`config.mk`:
```
export PLATFORM = ihp-sg13g2
export DESIGN_NAME = program_counter_unit
export DESIGN_NICKNAME = d
export VERILOG_FILES = /design/src/rtl/program_counter_unit.sv
export SDC_FILE = /design/constraint.sdc
export NUM_CORES = 1
export LEC_CHECK = 0
export ABC_AREA = 1
export BUFFER_PORTS_ARGS = -buffer_cell sg13g2_buf_2
export CAP_MARGIN = 20
export CORE_UTILIZATION = 48
export DETAILED_ROUTE_END_ITERATION = 10
export PLACE_DENSITY = 0.8
export REMOVE_ABC_BUFFERS = 1
export SYNTH_ARGS = -nofsm -noshare
export SYNTH_HDL_FRONTEND = slang
export SYNTH_SLANG_ARGS = --single-unit
```
`constraint.sdc`:
```
create_clock -name clock -period 2.6 [get_ports clock]
set_input_delay 0.39 -clock clock [delete_from_list [all_inputs] [get_ports clock]]
set_output_delay 0.39 -clock clock [all_outputs]
set_load 0.005 [all_outputs]
```
`src/rtl/program_counter_unit.sv`:
```
// program_counter_unit: PC register with sequential advance, redirects, trap entry/return
// and lockup on a nested fault. Misaligned redirects become precise traps.
module program_counter_unit #(
   parameter int              XLEN         = 32,
   parameter logic [XLEN-1:0] RESET_VECTOR = '0,
   parameter logic [XLEN-1:0] TRAP_VECTOR  = XLEN'(32'h10),
   parameter bit              COMPRESSED   = 1'b0
) (
   input  logic            clock,
   input  logic            reset,
   output logic [XLEN-1:0] pcOfInstruction,
   output logic [XLEN-1:0] nextSequentialPC,
   input  logic            advance,
   input  logic            instructionIsCompressed,
   input  logic            redirectEnable,
   input  logic [XLEN-1:0] redirectTarget,
   input  logic            trapRequest,
   input  logic            trapReturn,
   output logic [XLEN-1:0] exceptionPC,
   output logic [XLEN-1:0] badTarget,
   output logic [1:0]      trapCause,
   output logic            inHandler,
   output logic            programCounterMisaligned,
   output logic            lockedUp
);
   localparam int ALIGN_BITS = COMPRESSED ? 1 : 2;
   typedef enum logic [1:0] {RUN, HANDLER, LOCKUP} state_e;
   state_e          state_q, state_d;
   logic [XLEN-1:0] pc_q, pc_d, exc_q, exc_d, bad_q, bad_d;
   logic [1:0]      cause_q, cause_d;
   logic            mis_q, mis_d;
   logic            misaligned, fault;
   assign misaligned       = redirectTarget[ALIGN_BITS-1:0] != '0;
   assign fault            = trapRequest | (redirectEnable & misaligned);
   assign nextSequentialPC = pc_q + ((COMPRESSED && instructionIsCompressed) ? XLEN'(2) : XLEN'(4));
   assign pcOfInstruction  = pc_q;
   assign exceptionPC      = exc_q;
   assign badTarget        = bad_q;
   assign trapCause        = cause_q;
   assign programCounterMisaligned = mis_q;
   assign inHandler        = state_q == HANDLER;
   assign lockedUp         = state_q == LOCKUP;
   always_comb begin
      state_d = state_q;
      pc_d    = pc_q;
      exc_d   = exc_q;
      bad_d   = bad_q;
      cause_d = cause_q;
      mis_d   = mis_q;
      if (state_q != LOCKUP) begin
         if (fault) begin
            if (state_q == RUN) begin
               state_d = HANDLER;
               exc_d   = pc_q;
               pc_d    = TRAP_VECTOR;
               cause_d = trapRequest ? 2'b01 : 2'b10;
               bad_d   = trapRequest ? bad_q : redirectTarget;
               mis_d   = trapRequest ? mis_q : 1'b1;
            end else begin
               state_d = LOCKUP;
            end
         end else if (trapReturn && state_q == HANDLER) begin
            state_d = RUN;
            pc_d    = exc_q;
            mis_d   = 1'b0;
         end else begin
            pc_d = redirectEnable ? redirectTarget : advance ? nextSequentialPC : pc_q;
         end
      end
   end
   always_ff @(posedge clock) begin
      if (reset) begin
         state_q <= RUN;
         pc_q    <= RESET_VECTOR;
         exc_q   <= '0;
         bad_q   <= '0;
         cause_q <= 2'b00;
         mis_q   <= 1'b0;
      end else begin
         state_q <= state_d;
         pc_q    <= pc_d;
         exc_q   <= exc_d;
         bad_q   <= bad_d;
         cause_q <= cause_d;
         mis_q   <= mis_d;
      end
   end
endmodule

```
==> out/qor.yml, run 1 <==
power:
  p_sw_uw: 830.5
  comb_power_share: 0.113
  power.total_mw: 4.226
  seqPwrFrac: 0.552
  switching_share: 0.1965
  intPower_mw: 3.395
  power_leakage_nw: 449.1
  ir_drop_mv: 7.263
  power_density_mw_per_mm2: 326.3
  clkPwrFrac: 0.335
critical_path:
  worst_setup_path_start_kind: "flip-flop"
  crit_type: "reg2out"
  end_kind: "output port"
  cp.arrival_ps: 2280
  cp.required_ps: 2210
  crit_fanout: 3
clock_tree:
  tritoncts: "built"
  path_clk_slew_ps: 30
  clk_root_buffer_cell: "buf_8"
  clockBufferDepth: 2
  hold_buffers: 0
  cts_sinks: 101
  ctsHtreeMaxLevel: 4
  clock_latency_ps: 300
  cts_buffers: 17
sta:
  worst_slack_ps: -65.17
  finalSetupViolCount: 4
  worst_slew_pin_slew_ps: 304.1
  clock_skew_ps: 10.06
  fin_crit_ps: 2665
  rsz0062_at_grt: "yes"
  finalMaxSlewViolations: 0
  relSlewSlack: 0.8787
  fanout_violations: 1
  holdWs_ps: 269.4
  totalNegativeSetupSlack_ps: -194.5
  fmax_mhz: 375.2
  finalCritPeriodShare: 1.025
  hold_viol_final: 0
outcome:
  violations: "max-fanout violations, negative setup slack"
  status: "finished with violations"
finish:
  post-route-util: 0.6836
  syn2layout_area_growth_pct: 37.97
  instances_no_fill: 987
  final_area_mm2: 0.01295
  drive_above_1_share: 0.2199
  diodes: 0
  nets: 1017
yosys:
  netlist_instances: 633
  avgSynthCellArea_um2: 14.83
  ys_seq_elements: 101
  syn_area_mm2: 0.009386
  synthXorXnorAreaFrac: 0.02784
  netlist-cell-type-count: 25
  synth-simple-area-share: 0.1088
  ys_seq_area_frac: 0.5272
  yosys_warnings: 1
  synth_compound_area_frac: 0.2513
  synth_comb_area_leader: "compound AO/OA/AOI/OAI gates"
  synthMuxAreaShare: 0
  synth_ff_type: "dfrbpq_1"
floorplanning:
  nWellTaps: 0
  dieWidth_um: 174.8
  io_pins: 172
  die_h_um: 174.8
  coreArea_mm2: 0.01894
  design.die.area_mm2: 0.03057
  rows: 36
  start_util: 0.4955
detailed_routing:
  antenna_left: 0
  avgRoutedWirePerCell_um: 23.24
  vias: 5228
  wl_metal3_um: 10300
  wl_um: 22940
  drcViolationCount: 0
  viasPerCell: 5.297
  drtPass1Iterations: 4
  dr_wl_metal4_um: 736
  drtIter0Drc: 258
  highest_layer: "Metal5"
  wl_metal2_um: 11890
grt:
  grt-ovfl-total: 0
  antenna_found_initial: 0
  grt_max_degree: 17
  grt_util_all_layers: 0.1012
  grt_pass1_wl_um: 35790
  grt_pass1_vias: 5381
placed_design:
  place_area_mm2: 0.01179
  place_inst: 921
  place_ws_ps: -154.5
  gp_congestion: 0.5423
  dp_hpwl_um: 17930
  numPortBuffers: 170
flow_run:
  maxCapViolations: 0
min_path:
  hold_path.class: "in2reg"
==> Yosys cell counts (all sizes together), types with 2 or more instances <==
master / instances / area (um2)
a21oi: 132 / 1203
o21ai: 122 / 1107
dfrbpq: 101 / 4948
inv: 80 / 437.3
nand2: 76 / 555.2
buf: 48 / 352.0
nor2: 24 / 177.8
xnor2: 9 / 130.6
xor2: 9 / 130.6
nand3: 8 / 72.58
nor3: 7 / 99.79
nor2b: 6 / 54.43
nand4: 4 / 43.55
a22oi: 2 / 21.70
==> what timing repair did <==
action,CTS,global route
cloned,0,0
gates resized for setup,9,12
pin swaps,14,17
endpoints found under the setup margin,12,21
setup buffers,43,16
==> layout make-up <==
cell class / instances / area, um2
clock inverters: 11 / 59.88
multi-input cells: 403 / 3674
fillers: 971 / 5993
flip-flops and latches: 101 / 4953
clock buffers: 17 / 749.3
inverters: 80 / 446.3
repair buffers: 274 / 2333
tie cells: 101 / 733.0
==> cells in the final DEF (no fill, tap or decap), types with 2 or more instances in the layout <==
| cell | instances |
|---|---|
| buf_16 | 16 |
| a22oi_1 | 2 |
| buf_1 | 95 |
| inv_4 | 2 |
| o21ai_1 | 122 |
| nand2_1 | 73 |
| buf_2 | 177 |
| nor3_1 | 2 |
| nand2_2 | 3 |
| xnor2_1 | 9 |
| dfrbpq_1 | 98 |
| tiehi | 101 |
| nor2_1 | 20 |
| nand4_1 | 4 |
| a21oi_2 | 3 |
| nor2b_1 | 5 |
| nor3_2 | 5 |
| xor2_1 | 9 |
| a21oi_1 | 129 |
| buf_8 | 2 |
| nand3_1 | 8 |
| nor2_2 | 4 |
| dfrbpq_2 | 3 |
| inv_1 | 89 |
==> kinds of logic after synthesis <==
| family | after synthesis |
|---|---|
| compound gates | 258 |
| xor+xnor | 18 |
| buf+inv | 128 |
| flops | 101 |
| other cells | 1 |
| simple gates | 127 |
==> sequential cells by signal, summed over array words and instances (netlist names) <==
signal	cells
trapCause	2
badTarget	32
exceptionPC	32
programCounterMisaligned	1
pcOfInstruction	32
state_q	2
==> worst max-delay path: stages (launching register included) <==
cell and delay (ps):
dfrbpq_1 190, nand2_2 70, nor3_2 90, nand4_1 170
nor3_2 140, nand4_1 140, buf_2 130, nor3_2 110
nand4_1 170, nor3_2 130, nand4_1 120, buf_4 110
buf_2 80, nor2_2 80, xor2_1 150, buf_2 110
==> power by group through the flow <==
| stage | logic [mW] | clock network [mW] | registers [mW] |
|---|---|---|---|
| floorplan | 0.220 | 0 | 2.34 |
| global placement | 0.460 | 0 | 2.35 |
| detailed placement | 0.466 | 0 | 2.35 |
| CTS | 0.474 | 1.43 | 2.33 |
| global route | 0.536 | 1.49 | 2.34 |
| finish | 0.478 | 1.42 | 2.33 |
==> metal layers <==
metal,vias up,GRT usage
Metal2,2320,0.2507
Metal3,130,0.1637
Metal4,4,0
Metal1,2774,-
Metal5,-,0
==> final timing paths <==
kind                      startpoint                   end  slack, ps  cells past startpoint
hold reg to reg      exceptionPC[24]       exceptionPC[24]        300                      2
hold / removal     redirectTarget[0]          badTarget[0]        270                      3
setup reg to reg  pcOfInstruction[2]   pcOfInstruction[31]        200                     20
setup / recovery  pcOfInstruction[2]  nextSequentialPC[28]        -70                     15
No activity file was read; power rests on OpenSTA's default activity.
==> inputs of run 2 (changes only) <==
--- a/config.mk
+++ b/config.mk
@@ -8,10 +8,11 @@
 export ABC_AREA = 1
 export BUFFER_PORTS_ARGS = -buffer_cell sg13g2_buf_2
 export CAP_MARGIN = 20
-export CORE_UTILIZATION = 48
+export CORE_UTILIZATION = 42
 export DETAILED_ROUTE_END_ITERATION = 10
-export PLACE_DENSITY = 0.8
+export PLACE_DENSITY = 0.71
 export REMOVE_ABC_BUFFERS = 1
+export SETUP_SLACK_MARGIN = 0.02
 export SYNTH_ARGS = -nofsm -noshare
 export SYNTH_HDL_FRONTEND = slang
 export SYNTH_SLANG_ARGS = --single-unit
==> run 2 against run 1 <==
The flow still finishes with violations (max-fanout violations, negative setup slack). Sequential power about the same. Non-clock buffer count is 18 higher. Largest power group unchanged. First-iteration DRC count decreased by 14%.
==> out/qor.yml, run 2 (synthesis results as in run 1) <==
floorplanning:
  nWellTaps: 0
  coreArea_mm2: 0.02194
  io_pins: 172
  rows: 39
  dieWidth_um: 184.5
  design.die.area_mm2: 0.03404
  start_util: 0.4279
  die_h_um: 184.5
critical_path:
  crit_top_cell: "nor3_2"
  end_kind: "output port"
  crit_fanout: 4
  startpoint: "pcOfInstruction[4]"
  critical_path.max_stage_delay_ps: 210
  cp.required_ps: 2210
  worst_setup_path_start_kind: "flip-flop"
  crit_type: "reg2out"
  cp_cell_sequence: "inv_4, nor3_2, nand4_1, nor3_2, nand4_1, buf_2, nor3_2, nand4_1, buf_2, nor3_2, nand4_1, buf_2, nor3_2, nand2_1, nand2_1, nand2_1, buf_2"
  cp.arrival_ps: 2290
  crit_slowest_cell: "dfrbpq_2"
  r2r_start: "pcOfInstruction[4]"
sta:
  finalCritPeriodShare: 1.030
  rsz0062_at_grt: "yes"
  finalMaxSlewViolations: 0
  hold_viol_final: 0
  worst_slew_pin_slew_ps: 332.9
  fmax_mhz: 373.3
  fin_crit_ps: 2679
  worst_slack_ps: -78.86
  relSlewSlack: 0.8672
  finalSetupViolCount: 5
  fanout_violations: 1
  holdWs_ps: 260.6
  clock_skew_ps: 2.785
min_path:
  worstHoldStart: "redirectTarget[1]"
  hold_path.class: "in2reg"
power:
  ir_drop_mv: 4.039
  power_leakage_nw: 622.1
  power_density_mw_per_mm2: 323.5
  power.total_mw: 4.214
clock_tree:
  tritoncts: "built"
  path_clk_slew_ps: 30
  clockBufferDepth: 2
  hold_buffers: 0
  clock_latency_ps: 300
  cts_sinks: 101
  cts_buffers: 17
  clk_root_buffer_cell: "buf_8"
  ctsHtreeMaxLevel: 4
finish:
  layout_common_cells: "buf_2, a21oi_1, o21ai_1"
  diodes: 0
  post-route-util: 0.5938
  nFillCells: 1247
  syn2layout_area_growth_pct: 38.78
  nets: 1035
  final_common_cell: "buf_2"
  drive_above_1_share: 0.2090
grt:
  grt_max_degree: 17
  grt_util_all_layers: 0.09385
  antenna_found_initial: 0
  grt_pass1_wl_um: 36120
  grt_pass1_vias: 5338
  grt-ovfl-total: 0
outcome:
  status: "finished with violations"
  violations: "max-fanout violations, negative setup slack"
flow_run:
  maxCapViolations: 0
detailed_routing:
  drtIter0Drc: 223
  antenna_left: 0
  drtPass1Iterations: 4
  viasPerCell: 5.189
  dr_wl_metal4_um: 555
  highest_layer: "Metal5"
  wl_metal2_um: 12240
  wl_metal3_um: 11000
  avgRoutedWirePerCell_um: 23.69
  vias: 5215
  wl_um: 23810
  drcViolationCount: 0
placed_design:
  numPortBuffers: 170
  gp_congestion: 0.5257
  place_ws_ps: -87.73
  dp_hpwl_um: 18680
-- run 2: cell count changes in the layout (fill, tap and decap cells not counted), moves of 2 or more --
cell and delta:
buf_1 +18, nor2_1 +3, nor2_2 -3, a21oi_1 +2, a21oi_2 -2, buf_2 +2, nand2_1 +2, nand2_2 -2
-- run 2: worst max-delay path, delay by kind of cell, from the launching register on --
family | cells | cell delay (ps)
simple gates | 12 | 1320
buf+inv | 5 | 460
flops | 1 | 210
-- run 2: worst paths after layout --
check | slack (ps) | cells past startpoint | endpoint
max | -80 | 17 | nextSequentialPC[31]
min | 260 | 3 | badTarget[1]
max reg2reg | 250 | 21 | pcOfInstruction[26]
min reg2reg | 310 | 2 | exceptionPC[6]
-- run 2: through the flow --
| stage | cell area [um2] | TNS [ps] | cells |
|---|---|---|---|
| final | 13030 | -190.3 | 1005 |
| after global placement | 11810 | -21.92 | 925 |
| after CTS | 13010 | -137.6 | 1005 |
| after floorplan | 9760 | -82380 | 685 |
| after detailed placement | 11810 | -151.4 | 925 |
| after global routing | 13030 | -1749 | 1005 |
-- run 2: area by class of cell --
cell class / count / area, um2 / share of cell area
Sequential cell: 101 / 4955 / 0.3804
Multi-Input combinational cell: 403 / 3642 / 0.2796
Timing Repair Buffer: 292 / 2444 / 0.1876
Clock inverter: 11 / 59.88 / 0.004597
Inverter: 80 / 442.7 / 0.03399
Tie cell: 101 / 733.0 / 0.05628
Clock buffer: 17 / 749.3 / 0.05753
-- run 2: metal layers --
layer,vias up,global-route usage
Metal5,-,0
Metal4,3,0
Metal3,69,0.1548
Metal2,2331,0.2279
Metal1,2812,-
-- run 2: power by group --
group / switching [mW] / internal, mW
clock network: 0.466 / 0.933
registers: 0.0579 / 2.27
logic: 0.293 / 0.189
-- run 2: repair_timing --
item | 4_1_cts | 5_1_grt
setup endpoints to repair | 10 | 22
pin swaps | 4 | 12
setup buffers | 53 | 20
cloned | 0 | 0
gates resized for setup | 5 | 6
==> inputs of run 3 (changes only) <==
--- a/config.mk
+++ b/config.mk
@@ -10,7 +10,7 @@
 export CAP_MARGIN = 20
 export CORE_UTILIZATION = 42
 export DETAILED_ROUTE_END_ITERATION = 10
-export PLACE_DENSITY = 0.71
+export PLACE_DENSITY = 0.7
 export REMOVE_ABC_BUFFERS = 1
 export SETUP_SLACK_MARGIN = 0.02
 export SYNTH_ARGS = -nofsm -noshare
==> run 3 against run 2 <==
The flow still finishes with violations (max-fanout violations, negative setup slack). Cell count is 1.2% lower. Maximum frequency is 1.1% higher. Critical endpoint is now pcOfInstruction[31]. First-iteration DRC count rose by 11%.
==> out/qor.yml, run 3 (synthesis results as in run 1) <==
sta:
  fanout_violations: 1
  relSlewSlack: 0.8209
  finalMaxSlewViolations: 0
  finalCritPeriodShare: 1.019
  hold_viol_final: 0
  holdWs_ps: 259.2
  clock_skew_ps: 2.854
  rsz0062_at_grt: "yes"
  worst_slack_ps: -49.71
  finalSetupViolCount: 3
  worst_slew_pin_slew_ps: 449.0
  fin_crit_ps: 2650
  fmax_mhz: 377.4
outcome:
  violations: "max-fanout violations, negative setup slack"
  status: "finished with violations"
power:
  clkPwrFrac: 0.333
  switching_share: 0.1942
  seqPwrFrac: 0.553
  power_leakage_nw: 622.0
  comb_power_share: 0.114
  intPower_mw: 3.397
  power.total_mw: 4.216
  p_sw_uw: 818.8
  power_density_mw_per_mm2: 325.1
  ir_drop_mv: 11.30
floorplanning:
  coreArea_mm2: 0.02194
  die_h_um: 184.5
  dieWidth_um: 184.5
  start_util: 0.4279
  io_pins: 172
  rows: 39
  design.die.area_mm2: 0.03404
  nWellTaps: 0
critical_path:
  crit_top_cell: "buf_1"
  cp.arrival_ps: 2820
  crit_fanout: 4
  crit_type: "reg2reg"
  critical_path.max_stage_delay_ps: 190
  worst_setup_path_start_kind: "flip-flop"
  cp.required_ps: 2770
  crit_slowest_cell: "dfrbpq_2"
  end_kind: "flip-flop"
detailed_routing:
  wl_um: 23330
  avgRoutedWirePerCell_um: 23.49
  drcViolationCount: 0
  vias: 5138
  antenna_left: 0
  viasPerCell: 5.174
  drtPass1Iterations: 5
  drtIter0Drc: 248
clock_tree:
  ctsHtreeMaxLevel: 4
  path_clk_slew_ps: 30
  cts_sinks: 101
  clock_latency_ps: 300
  clockBufferDepth: 2
  cts_buffers: 17
  clk_root_buffer_cell: "buf_8"
  tritoncts: "built"
finish:
  nFillCells: 1254
  nets: 1023
  final_common_cell: "buf_2"
  syn2layout_area_growth_pct: 38.18
  post-route-util: 0.5912
  drive_above_1_share: 0.2145
  layout_common_cells: "buf_2, a21oi_1, o21ai_1"
  diodes: 0
  final_area_mm2: 0.01297
placed_design:
  gp_congestion: 0.5252
  place_ws_ps: -57.99
  dp_hpwl_um: 18510
  numPortBuffers: 170
  place_area_mm2: 0.01181
grt:
  grt_pass1_vias: 5325
  grt-ovfl-total: 0
  grt_util_all_layers: 0.09165
  grt_max_degree: 17
  antenna_found_initial: 0
  grt_pass1_wl_um: 35400
min_path:
  hold_path.class: "in2reg"
flow_run:
  maxCapViolations: 0
==> run 3: changes by cell type in the layout (fill, tap and decap cells not counted) <==
cell,previous run,this run
nand2_1,75,72
buf_8,1,2
nor2_1,23,20
buf_1,113,104
nand2_2,1,4
buf_2,179,175
nor2_2,1,4
==> run 3: final timing paths <==
check | cells past startpoint | from | endpoint | slack (ps)
setup reg to reg | 25 | pcOfInstruction[3] | pcOfInstruction[31] | -50
setup / recovery | 25 | pcOfInstruction[3] | pcOfInstruction[31] | -50
hold reg to reg | 2 | exceptionPC[17] | exceptionPC[17] | 300
hold / removal | 2 | reset | pcOfInstruction[28] | 260
==> run 3: layer usage <==
metal / vias to the layer above / routed length [um] / track usage
Metal1: 2781 / - / -
Metal2: 2263 / 11980 / 0.2169
Metal3: 92 / 10910 / 0.1556
Metal4: 2 / 430 / 0
Metal5: - / 7 / 0
==> run 3: power groups by stage <==
stage               Sequential [mW]  Combinational (mW)  Clock [mW]
floorplan                      2.34               0.220           0
global placement               2.35               0.470           0
detailed placement             2.35               0.474           0
CTS                            2.33               0.482        1.43
global route                   2.34               0.544        1.48
finish                         2.33               0.482        1.40
==> run 3: timing repair <==
item	in CTS	in global routing
pin swaps	6	6
endpoints found under the hold margin	0	0
gates resized for setup	7	8
hold buffers	0	0
setup buffers	37	8
endpoints found under the setup margin	10	15
==> run 3: final cells by class <==
| type | count | area, um2 | area share |
|---|---|---|---|
| clock buffer | 17 | 749.3 | 0.05778 |
| clock inverter | 11 | 59.88 | 0.004617 |
| inverter | 80 | 442.7 | 0.03414 |
| multi-input combinational | 403 | 3663 | 0.2825 |
| sequential | 101 | 4955 | 0.3821 |
| tie | 101 | 733.0 | 0.05652 |
| timing repair buffer | 280 | 2366 | 0.1824 |
==> run 3: worst max-delay path, delay by kind of cell, from the launching register on <==
kind | cells | cell delay, ps
AND/OR/NAND/NOR | 15 | 1530
buffers and inverters | 9 | 730
flip-flops | 1 | 190
AO/OA/AOI/OAI | 1 | 60
==> run 3: per-stage QoR <==
step	std cells	TNS (ps)
after global placement	925	0
after floorplan	685	-82380
after global routing	993	-1672
final	993	-119.9
after detailed placement	925	-100.5
after CTS	989	-45.39
